<file path="src/rtl/tdc_uart_tx.sv">
// tdc_uart_tx: serialises a TDC stage-delay snapshot as one UART frame.
// Frame: start, 8 data bits LSB first, optional even parity, one stop.
module tdc_uart_tx #(
  parameter int CLKS_PER_BIT = 16,
  parameter int NUM_STAGES   = 5,
  parameter bit PARITY_EN    = 1'b0
) (
  input  logic                  clk,
  input  logic                  reset,
  input  logic                  start,
  input  logic [NUM_STAGES-1:0] stage_delays,
  output logic                  tx,
  output logic                  busy,
  output logic                  done
);

  localparam int CW = (CLKS_PER_BIT > 1) ? $clog2(CLKS_PER_BIT) : 1;
  localparam logic [CW-1:0] CNT_LAST = CW'(CLKS_PER_BIT - 1);

  typedef enum logic [2:0] {
    IDLE,
    START,
    DATA,
    PARITY,
    STOP
  } state_t;

  state_t        state, state_n;
  logic [CW-1:0] cnt, cnt_n;
  logic [2:0]    idx, idx_n;
  logic [7:0]    shreg, shreg_n;
  logic          par, par_n;
  logic          tx_n, busy_n, done_n;
  logic          last;
  logic [7:0]    byte_in;

  assign last    = (cnt == CNT_LAST);
  assign byte_in = 8'(stage_delays);

  // Next-state, datapath and registered-output values for the frame
  always_comb begin
    state_n = state;
    cnt_n   = last ? '0 : cnt + 1'b1;
    idx_n   = idx;
    shreg_n = shreg;
    par_n   = par;
    tx_n    = tx;
    busy_n  = busy;
    done_n  = 1'b0;
    unique case (state)
      IDLE: begin
        cnt_n = '0;
        tx_n  = 1'b1;
        if (start) begin
          state_n = START;
          busy_n  = 1'b1;
          tx_n    = 1'b0;
          idx_n   = 3'd0;
          shreg_n = byte_in;
          par_n   = ^byte_in;
        end
      end
      START: begin
        if (last) begin
          state_n = DATA;
          cnt_n   = '0;
          tx_n    = shreg[0];
        end
      end
      DATA: begin
        if (last) begin
          cnt_n = '0;
          if (idx == 3'd7) begin
            idx_n = 3'd0;
            if (PARITY_EN) begin
              state_n = PARITY;
              tx_n    = par;
            end else begin
              state_n = STOP;
              tx_n    = 1'b1;
            end
          end else begin
            idx_n   = idx + 3'd1;
            shreg_n = {1'b0, shreg[7:1]};
            tx_n    = shreg[1];
          end
        end
      end
      PARITY: begin
        if (last) begin
          state_n = STOP;
          cnt_n   = '0;
          tx_n    = 1'b1;
        end
      end
      STOP: begin
        if (last) begin
          state_n = IDLE;
          cnt_n   = '0;
          tx_n    = 1'b1;
          busy_n  = 1'b0;
          done_n  = 1'b1;
        end
      end
      default: begin
        state_n = IDLE;
        cnt_n   = '0;
        tx_n    = 1'b1;
        busy_n  = 1'b0;
      end
    endcase
  end

  // State, counters and line outputs; reset aborts any frame in flight
  always_ff @(posedge clk) begin
    if (!reset) begin
      state <= IDLE;
      cnt   <= '0;
      idx   <= 3'd0;
      shreg <= 8'd0;
      par   <= 1'b0;
      tx    <= 1'b1;
      busy  <= 1'b0;
      done  <= 1'b0;
    end else begin
      state <= state_n;
      cnt   <= cnt_n;
      idx   <= idx_n;
      shreg <= shreg_n;
      par   <= par_n;
      tx    <= tx_n;
      busy  <= busy_n;
      done  <= done_n;
    end
  end

endmodule

</file>
<file path="config.mk">
export PLATFORM = ihp-sg13g2
export DESIGN_NAME = tdc_uart_tx
export DESIGN_NICKNAME = d
export VERILOG_FILES = /design/src/rtl/tdc_uart_tx.sv
export SDC_FILE = /design/constraint.sdc
export NUM_CORES = 1
export LEC_CHECK = 0
export BUFFER_PORTS_ARGS = -buffer_cell sg13g2_buf_2
export CAP_MARGIN = 20
export CORE_AREA = 17 17 80 83
export CTS_CLUSTER_SIZE = 6
export DETAILED_ROUTE_END_ITERATION = 10
export DIE_AREA = 0 0 97 100
export HOLD_SLACK_MARGIN = 0.08
export PLACE_DENSITY = 0.69
export SETUP_SLACK_MARGIN = 0.15
export SYNTH_ARGS = -nofsm -noshare
export SYNTH_HDL_FRONTEND = slang
export SYNTH_SLANG_ARGS = --single-unit
</file>
<file path="constraint.sdc">
create_clock -name clk -period 1.1 [get_ports clk]
set_input_delay 0.22 -clock clk [delete_from_list [all_inputs] [get_ports clk]]
set_output_delay 0.22 -clock clk [all_outputs]
set_load 0.02 [all_outputs]
</file>
==> metrics, run 1 <==
status completed; WHS 0.2080 ns; Metal4 Wirelength 128 um; RePlAce Congestion 0.4510; Slew HR 0.9323; Starting Density 0.4832; pins over their fanout limit 0; CP max FO 5; die width 97 um; Root Buffer buf_2; wire length on Metal3 1.332 mm; TritonCTS clock tree built; Residual DRC 0; Distinct cells, synth 29; Logic pwr share 0.072; first-pass GRT wire length 4.903 mm; Remaining Overflow, GRT 0; fin crit period 0.9706 ns; Synth Instances 111; diode count 0; # IOs 11; H-tree depth 2; Top Metal Used Metal4; Top FF cell, synth dfrbpq_1; Yosys top cell area share 0.4836; Reg clk slew, reported paths 0.07 ns; f_max 1.030 GHz; mapped cell area 1823 um2; fin area 2246 um2; Max Cap Viol 0; P_int 1.055 mW; Reg power frac 0.726; row cnt 16; slowest CP cell and4_2; vias 933; die height 100 um; synthesized area per cell 16.43 um2; vias per cell 5.521; drt first pass iters 4; Crit path largest cell delay 0.22 ns; worst path cell trace and4_2 > nand4_1 > buf_2 > buf_1 > a221oi_1 > nor3_1; core area 3774 um2; cell area after placement 2003 um2; Metal2 wire length 1.671 mm; tapcell count 0; Tot Pwr 1.266 mW; port buffer count 10; area growth from synthesis to layout 23.18%; Routed WL per cell 18.53 um; Sw Share 0.1666; hold buffers post-CTS 0; Psw 0.2110 mW; Post-DRT Antenna Nets 0; CTS buffer count 5; Layout Nets 176; largest net degree at the start of global routing 9; Max VDD drop 3.246 mV; Synth area leaders dfrbpq_1 48%, nor3_1 5.5%, nand3_1 4.5%; Final Hold Viols 0; clk_skew 0.01789 ns; initial antenna violation count 0; Synth top cells by count 18 x dfrbpq_1, 11 x nor3_1, 10 x nor2_1; Crit. End Element flip-flop; GR Util All Layers 0.04769; Post-Route WL 3.132 mm; final setup fails 0; setup tns final 0 ns; Yosys top cell by area dfrbpq_1; DPL Wire Length 2.113 mm; synth warn 1; LEAKAGE 103.0 nW; Final Max Slew Viols 0; Num Clock Sinks 18; Critical Path AT 1.06 ns; Slew @ Worst Pin 0.1697 ns; Hold/Removal Path Class input port to flip-flop; Critical Path RT 1.19 ns; worst skew pair latency 0.20 ns; #FFs+latches synth 18; fraction of layout cells with a size suffix above 1 0.2130; CP startpoint kind flip-flop; maximum root-to-sink buffer count 2; initial DRC count 110; RSZ-0062 raised after global routing true; number of global-route vias before repair 855; pwr dens 563.7 nW/um2; fin crit share 0.8824; proportion of synthesized chip area in sequential cells 0.4836; most frequent cell after synthesis dfrbpq_1; power share of the clock group 0.202; CP Class flip-flop to flip-flop; full die area 9700 um2
[metal layers]
metal / vias to the layer above / track usage
Metal1: 502 / -
Metal4: 0 / 0
Metal2: 400 / 0.1241
Metal5: - / 0
Metal3: 31 / 0.07406
[critical path: cells and delay by family, from the launching register on]
kind	cells	cell delay (ns)
and+or+nand+nor	3	0.37
DFF	1	0.20
AOI/OAI and AO/OA	1	0.12
buffers and inverters	2	0.19
[final cells by class]
class / count / area (um2)
Multi-Input combinational cell: 80 / 800.2
Tie cell: 18 / 130.6
Fill cell: 217 / 1528
Clock buffer: 6 / 52.62
Timing Repair Buffer: 40 / 326.6
Clock inverter: 2 / 10.89
Sequential cell: 18 / 898.1
Inverter: 5 / 27.22
[through the flow]
stage / utilization / setup WS, ns / std cells
floorplan: - / 0.1354 / 128
global placement: 0.5308 / 0.09480 / 141
detailed placement: 0.5308 / 0.07883 / 141
CTS: 0.5673 / 0.1299 / 157
global route: 0.5952 / 0.07644 / 169
finish: 0.5952 / 0.1294 / 169
[registers in the layout, summed over array words and instances, names as in the netlist]
| name | count |
|---|---|
| shreg | 5 |
| cnt | 4 |
| idx | 3 |
| state | 3 |
| busy | 1 |
| done | 1 |
| tx | 1 |
[cell families after synthesis]
logic type      synth area share
simple gates              0.2836
compound gates            0.1154
flops                     0.4836
buf+inv                  0.07662
xor+xnor                 0.01592
mux                      0.02090
other cells             0.003980
[placed cells by master (no fill, tap or decap), drive strengths merged, types with 4 or more instances in the layout]
master | netlist | final
a21oi | 7 | 7
a221oi | 4 | 4
buf | 7 | 46
dfrbpq | 18 | 18
inv | 5 | 7
nand2 | 4 | 4
nand3 | 9 | 9
nand4 | 4 | 4
nor2 | 11 | 11
nor2b | 6 | 6
nor3 | 11 | 11
o21ai | 6 | 6
tiehi | 1 | 18
[power groups by stage]
stage | Sequential [mW] | Combinational (mW) | Clock [mW]
final | 0.919 | 0.0906 | 0.256
after global routing | 0.919 | 0.103 | 0.307
after CTS | 0.917 | 0.0886 | 0.271
after detailed placement | 0.934 | 0.0810 | 0
after global placement | 0.933 | 0.0804 | 0
after floorplan | 0.933 | 0.0579 | 0
[worst paths after layout]
kind | start | end | slack [ns] | cells past startpoint
worst min-delay path | stage_delays[4] | shreg[4] | 0.21 | 3
worst max register to register | cnt[3] | shreg[2] | 0.13 | 6
worst max-delay path | cnt[3] | shreg[2] | 0.13 | 6
worst min register to register | tx | tx | 0.31 | 2
[timing repair]
action / in CTS / in global routing
resized for setup: 4 / 9
endpoints found under the hold margin: 0 / 0
pin swaps: 3 / 7
setup buffers: 8 / 12
setup endpoints to repair: 10 / 11
Note: power is estimated with default switching activity, not from simulation.
==> run 2, diff against run 1 <==
--- a/config.mk
+++ b/config.mk
@@ -5,13 +5,15 @@
 export SDC_FILE = /design/constraint.sdc
 export NUM_CORES = 1
 export LEC_CHECK = 0
-export BUFFER_PORTS_ARGS = -buffer_cell sg13g2_buf_2
+export ABC_CLOCK_PERIOD_IN_PS = 1100
+export BUFFER_PORTS_ARGS = -buffer_cell sg13g2_buf_4
 export CAP_MARGIN = 20
 export CORE_AREA = 17 17 80 83
 export CTS_CLUSTER_SIZE = 6
 export DETAILED_ROUTE_END_ITERATION = 10
 export DIE_AREA = 0 0 97 100
 export HOLD_SLACK_MARGIN = 0.08
+export MAX_ROUTING_LAYER = Metal4
 export PLACE_DENSITY = 0.69
 export SETUP_SLACK_MARGIN = 0.15
 export SYNTH_ARGS = -nofsm -noshare
==> metrics, run 2 (same netlist as run 1, synthesis figures left out) <==
status completed; GR Util All Layers 0.06967 (+0.02198); Final Max Slew Viols 0 (unchanged); final design utilization 0.6091 (+0.01394); initial DRC count 53 (-52%); power share of the clock group 0.199 (-0.003); drt first pass iters 4 (unchanged); CP max FO 6 (+1); clk_skew 0.009159 ns (-0.008734 ns); Post-DRT Antenna Nets 0 (unchanged); Reg power frac 0.722 (-0.004); setup tns final 0 ns (unchanged); hold path depth 2 (-1); Min-Delay Endpoint state[2]; Slew HR 0.9332 (about the same); largest net degree at the start of global routing 9 (unchanged); port buffer count 10 (unchanged); Sw Share 0.1657 (-0.0009303); number of global-route vias before repair 888 (+3.9%); H-tree depth 2 (unchanged); maximum root-to-sink buffer count 2 (unchanged); Max VDD drop 2.818 mV (-13%); LEAKAGE 99.65 nW (-3.3%); Max Cap Viol 0 (unchanged); DPL Wire Length 2.181 mm (+3.2%); final setup fails 0 (unchanged); CP Class flip-flop to flip-flop; f_max 1.020 GHz (-1.0%); RSZ-0062 raised after global routing true; Psw 0.2114 mW (+0.21%); worst skew pair latency 0.20 ns (about the same); fin crit share 0.8912 (+0.008894); row cnt 16 (unchanged); flip-flop count of the largest register after layout 5 (unchanged); worst path buffer plus inverter count 1 (-1); first-pass GRT wire length 5.040 mm (+2.8%); fin cells 167 (-1.2%); # IOs 11 (unchanged); Final Hold Viols 0 (unchanged); Hold/Removal Path Class input port to flip-flop; Largest regs shreg (5), cnt (4); tapcell count 0 (unchanged); slowest CP cell and4_2; RePlAce Congestion 0.5569 (+23%); Placed Instances 139 (-1.4%); Critical Path RT 1.19 ns (about the same); crit path from cnt[0]; pins over their fanout limit 0 (unchanged); Layout Nets 174 (-1.1%); Biggest register shreg; fraction of layout cells with a size suffix above 1 0.2036 (-0.009425); Crit path largest cell delay 0.23 ns (about the same); FF-to-FF path depth 5 (-1); Logic pwr share 0.079 (+0.007); min-delay src reset; Reg clk slew, reported paths 0.06 ns (about the same); r2r endpoint shreg[2]; Tot Pwr 1.276 mW (+0.77%); most frequent cells in the layout 24 x buf_1, 18 x tiehi, 11 x nor3_1, 11 x buf_4, 10 x dfrbpq_1; setup slack, reg-to-reg 0.12 ns (about the same); vias 902 (-3.3%); CTS buffer count 5 (unchanged); diode count 0 (unchanged); Remaining Overflow, GRT 0 (unchanged); die width 97 um (unchanged); Residual DRC 0 (unchanged); die height 100 um (unchanged); TritonCTS clock tree built; Routed WL per cell 18.77 um (+1.3%); commonest non-fill, non-tap cell in the layout buf_1; Root Buffer buf_2; area growth from synthesis to layout 26.07%; Crit. End Element flip-flop; initial antenna violation count 0 (unchanged); fin crit period 0.9804 ns (+0.009783 ns); worst path cell trace and4_2 > nand4_1 > buf_2 > a221oi_1 > nor3_1; P_int 1.064 mW (+0.88%); FILL cells 222 (+2.3%); Worst R2R Start cnt[0]; core area 3774 um2 (unchanged); Starting Density 0.4832 (unchanged); pwr dens 555.1 nW/um2 (-1.5%); Critical Path AT 1.07 ns (about the same); Post-Route WL 3.134 mm (about the same); CP startpoint kind flip-flop; CP delay by family, top simple AND/OR/NAND/NOR gates; Slew @ Worst Pin 0.1674 ns (-0.002256 ns); full die area 9700 um2 (unchanged); Num Clock Sinks 18 (unchanged); vias per cell 5.401 (-2.2%)
==> run 2: final cells by class <==
type                       count  area [um2]  share of cell area
clock buffer                   6       52.62             0.02289
clock inverter                 2       10.89            0.004736
inverter                       5       27.22             0.01184
multi-input combinational     80       803.8              0.3496
sequential                    18       896.3              0.3899
tie                           18       130.6             0.05683
timing repair buffer          38       377.4              0.1642
==> run 2: routing by layer <==
layer | wire length (um) | up-vias | track usage
Metal3 | 1278 | 10 | 0.07596
Metal4 | 23 | 0 | 0
Metal5 | 0 | - | -
Metal2 | 1833 | 394 | 0.1305
Metal1 | - | 498 | -
==> run 2: power groups by stage <==
| stage | clock [mW] | combinational (mW) | sequential (mW) |
|---|---|---|---|
| 2_1_floorplan | 0 | 0.0579 | 0.933 |
| 3_3_place_gp | 0 | 0.0873 | 0.934 |
| 3_5_place_dp | 0 | 0.0890 | 0.935 |
| 4_1_cts | 0.268 | 0.0939 | 0.918 |
| 5_1_grt | 0.297 | 0.114 | 0.920 |
| 6_report | 0.254 | 0.100 | 0.921 |
==> run 2: timing repair <==
item | 4_1_cts | 5_1_grt
hold buffers | 0 | 0
endpoints found under the setup margin | 12 | 10
gates cloned | 0 | 0
resized for setup | 4 | 6
setup buffers | 6 | 14
pin swaps | 5 | 10
==> run 2: how the worst max path moves through the flow <==
stage / slack (ns) / to / cells past startpoint
floorplan: 0.14 / shreg[0] / 5
global placement: 0.08 / shreg[1] / 5
detailed placement: 0.06 / shreg[2] / 5
CTS: 0.13 / shreg[0] / 5
global route: 0.07 / state[2] / 5
finish: 0.12 / shreg[2] / 5
==> run 2: worst reg2reg max path: cells and delay by family (launching register included) <==
family	cells	stage delay [ns]
flip-flops	1	0.21
AO/OA/AOI/OAI	1	0.14
buffers and inverters	1	0.12
AND/OR/NAND/NOR	3	0.40
==> run 2: stage by stage <==
stage | area, um2 | worst slack (ns) | hold WS (ns)
4_1_cts | 2185 | 0.1332 | 0.1766
5_1_grt | 2299 | 0.07003 | 0.1717
6_report | 2299 | 0.1196 | 0.1888
3_3_place_gp | 2059 | 0.08164 | 0.2840
3_5_place_dp | 2059 | 0.05824 | 0.2845
2_1_floorplan | 1952 | 0.1354 | 0.2657
==> run 3, diff against run 2 <==
--- a/config.mk
+++ b/config.mk
@@ -8,13 +8,14 @@
 export ABC_CLOCK_PERIOD_IN_PS = 1100
 export BUFFER_PORTS_ARGS = -buffer_cell sg13g2_buf_4
 export CAP_MARGIN = 20
-export CORE_AREA = 17 17 80 83
+export CORE_AREA = 20 20 83 86
 export CTS_CLUSTER_SIZE = 6
 export DETAILED_ROUTE_END_ITERATION = 10
-export DIE_AREA = 0 0 97 100
+export DIE_AREA = 0 0 103 106
 export HOLD_SLACK_MARGIN = 0.08
 export MAX_ROUTING_LAYER = Metal4
-export PLACE_DENSITY = 0.69
+export PLACE_DENSITY = 0.67
+export RECOVER_POWER = 100
 export SETUP_SLACK_MARGIN = 0.15
 export SYNTH_ARGS = -nofsm -noshare
 export SYNTH_HDL_FRONTEND = slang
==> metrics, run 3 (same netlist as run 1, synthesis figures left out) <==
status completed; Critical Path RT 1.17 ns (-0.02 ns); most frequent cells in the layout 25 x buf_1, 18 x tiehi, 10 x nor3_1, 10 x nor2_1; number of global-route vias before repair 946 (+6.5%); Max Cap Viol 0 (unchanged); Final Max Slew Viols 0 (unchanged); GR Util All Layers 0.06619 (-0.003484); CP max FO 4 (-2); Remaining Overflow, GRT 0 (unchanged); Hold/Removal Path Class input port to flip-flop; Reg clk slew, reported paths 0.05 ns (about the same); Logic pwr share 0.079 (about the same); vias per cell 5.611 (+3.9%); maximum root-to-sink buffer count 2 (unchanged); Sw Share 0.1664 (+0.0007005); initial antenna violation count 0 (unchanged); Max VDD drop 2.100 mV (-25%); FF-to-FF path depth 5 (unchanged); fraction of layout cells with a size suffix above 1 0.2096 (+0.005988); # IOs 11 (unchanged); die height 106 um (+6.0%); setup tns final 0 ns (unchanged); Routed WL per cell 19.85 um (+5.8%); Metal4 Wirelength 102 um (+340%); final setup fails 0 (unchanged); FILL cells 216 (-2.7%); Metal2 wire length 1.933 mm (+5.5%); Tot Pwr 1.261 mW (-1.2%); TritonCTS clock tree built; DPL Wire Length 2.259 mm (+3.6%); Largest regs shreg (5), cnt (4); drt first pass iters 6 (+2); Final Hold Viols 0 (unchanged); hold path depth 3 (+1); power share of the clock group 0.192 (-0.007); P_int 1.051 mW (-1.3%); tapcell count 0 (unchanged); commonest non-fill, non-tap cell in the layout buf_1; CTS buffer count 5 (unchanged); Post-DRT Antenna Nets 0 (unchanged); Slew @ Worst Pin 0.1490 ns (-0.01840 ns); Psw 0.2098 mW (-0.76%); core area 3774 um2 (unchanged); Num Clock Sinks 18 (unchanged); die width 103 um (+6.2%); Post-Route WL 3.315 mm (+5.8%); vias 937 (+3.9%); row cnt 16 (unchanged); port buffer count 10 (unchanged); worst skew pair latency 0.20 ns (about the same); Crit path largest cell delay 0.25 ns (+0.02 ns); area growth from synthesis to layout 26.57%; H-tree depth 2 (unchanged); fin crit period 1.001 ns (+0.02042 ns); Critical Path AT 1.07 ns (about the same); RSZ-0062 raised after global routing true; diode count 0 (unchanged); Crit. End Element flip-flop; Biggest register shreg; wire length on Metal3 1.278 mm (unchanged); fin crit share 0.9098 (+0.01857); flip-flop count of the largest register after layout 5 (unchanged); LEAKAGE 99.59 nW (about the same); worst path cell trace and4_1 > buf_8 > nand3_1 > mux2_1 > o21ai_1; full die area 10920 um2 (+13%); f_max 0.9992 GHz (-2.0%); CP startpoint kind flip-flop; Root Buffer buf_2; pins over their fanout limit 0 (unchanged); Reg power frac 0.730 (+0.008); pwr dens 546.4 nW/um2 (-1.6%); RePlAce Congestion 0.5712 (+2.6%); clk_skew 0.007725 ns (-0.001433 ns); largest net degree at the start of global routing 9 (unchanged); Residual DRC 0 (unchanged); Starting Density 0.4832 (unchanged); CP Class flip-flop to flip-flop; initial DRC count 51 (-3.8%); slowest CP cell and4_1; Slew HR 0.9406 (+0.007340); first-pass GRT wire length 5.587 mm (+11%); Layout Nets 175 (+0.57%)
==> run 3: power by group through the flow <==
stage / clock [mW] / sequential (mW) / combinational [mW]
2_1_floorplan: 0 / 0.933 / 0.0579
3_3_place_gp: 0 / 0.933 / 0.0909
3_5_place_dp: 0 / 0.934 / 0.0920
4_1_cts: 0.248 / 0.918 / 0.0965
5_1_grt: 0.285 / 0.920 / 0.112
6_report: 0.242 / 0.920 / 0.0993
==> run 3: final timing paths <==
path,startpoint,end,slack (ns)
worst max register to register,cnt[2],idx[2],0.1
worst max-delay path,cnt[2],idx[2],0.1
worst min register to register,idx[2],idx[2],0.31
worst min-delay path,stage_delays[4],shreg[4],0.19
==> run 3: stage by stage <==
step / util / area (um2) / cells / worst slack [ns] / hold slack, ns
after detailed placement: 0.5471 / 2065 / 142 / 0.009224 / 0.2937
after floorplan: - / 1952 / 128 / 0.1354 / 0.2657
after CTS: 0.5904 / 2228 / 161 / 0.1334 / 0.1899
after global routing: 0.6115 / 2308 / 167 / 0.03756 / 0.1825
final: 0.6115 / 2308 / 167 / 0.09920 / 0.1950
after global placement: 0.5471 / 2065 / 142 / 0.08523 / 0.2779
==> run 3: area by class of cell <==
class | instances | area (um2) | share of cell area
inverters | 5 | 27.22 | 0.01179
multi-input cells | 80 | 814.7 | 0.3530
clock inverters | 2 | 10.89 | 0.004717
clock buffers | 5 | 45.36 | 0.01965
flip-flops and latches | 18 | 898.1 | 0.3892
repair buffers | 39 | 381.0 | 0.1651
tie cells | 18 | 130.6 | 0.05660
==> run 3: routing by layer <==
layer | GRT usage | up-vias | share of wire
Metal3 | 0.06682 | 24 | 0.39
Metal1 | - | 504 | -
Metal5 | - | - | 0
Metal2 | 0.1315 | 409 | 0.58
Metal4 | 0 | 0 | 0.031
==> run 3: timing repair <==
action | 4_1_cts | 5_1_grt
setup buffers | 12 | 6
pin swaps | 5 | 12
gates resized for setup | 5 | 18
hold buffers | 0 | 0
setup endpoints to repair | 10 | 12
endpoints found under the hold margin | 0 | 0
==> run 3: critical path, delay by kind of cell (launching register included) <==
family / cells / cell delay [ns]
mux: 1 / 0.15
buf+inv: 1 / 0.12
flops: 1 / 0.20
simple gates: 2 / 0.34
compound gates: 1 / 0.08
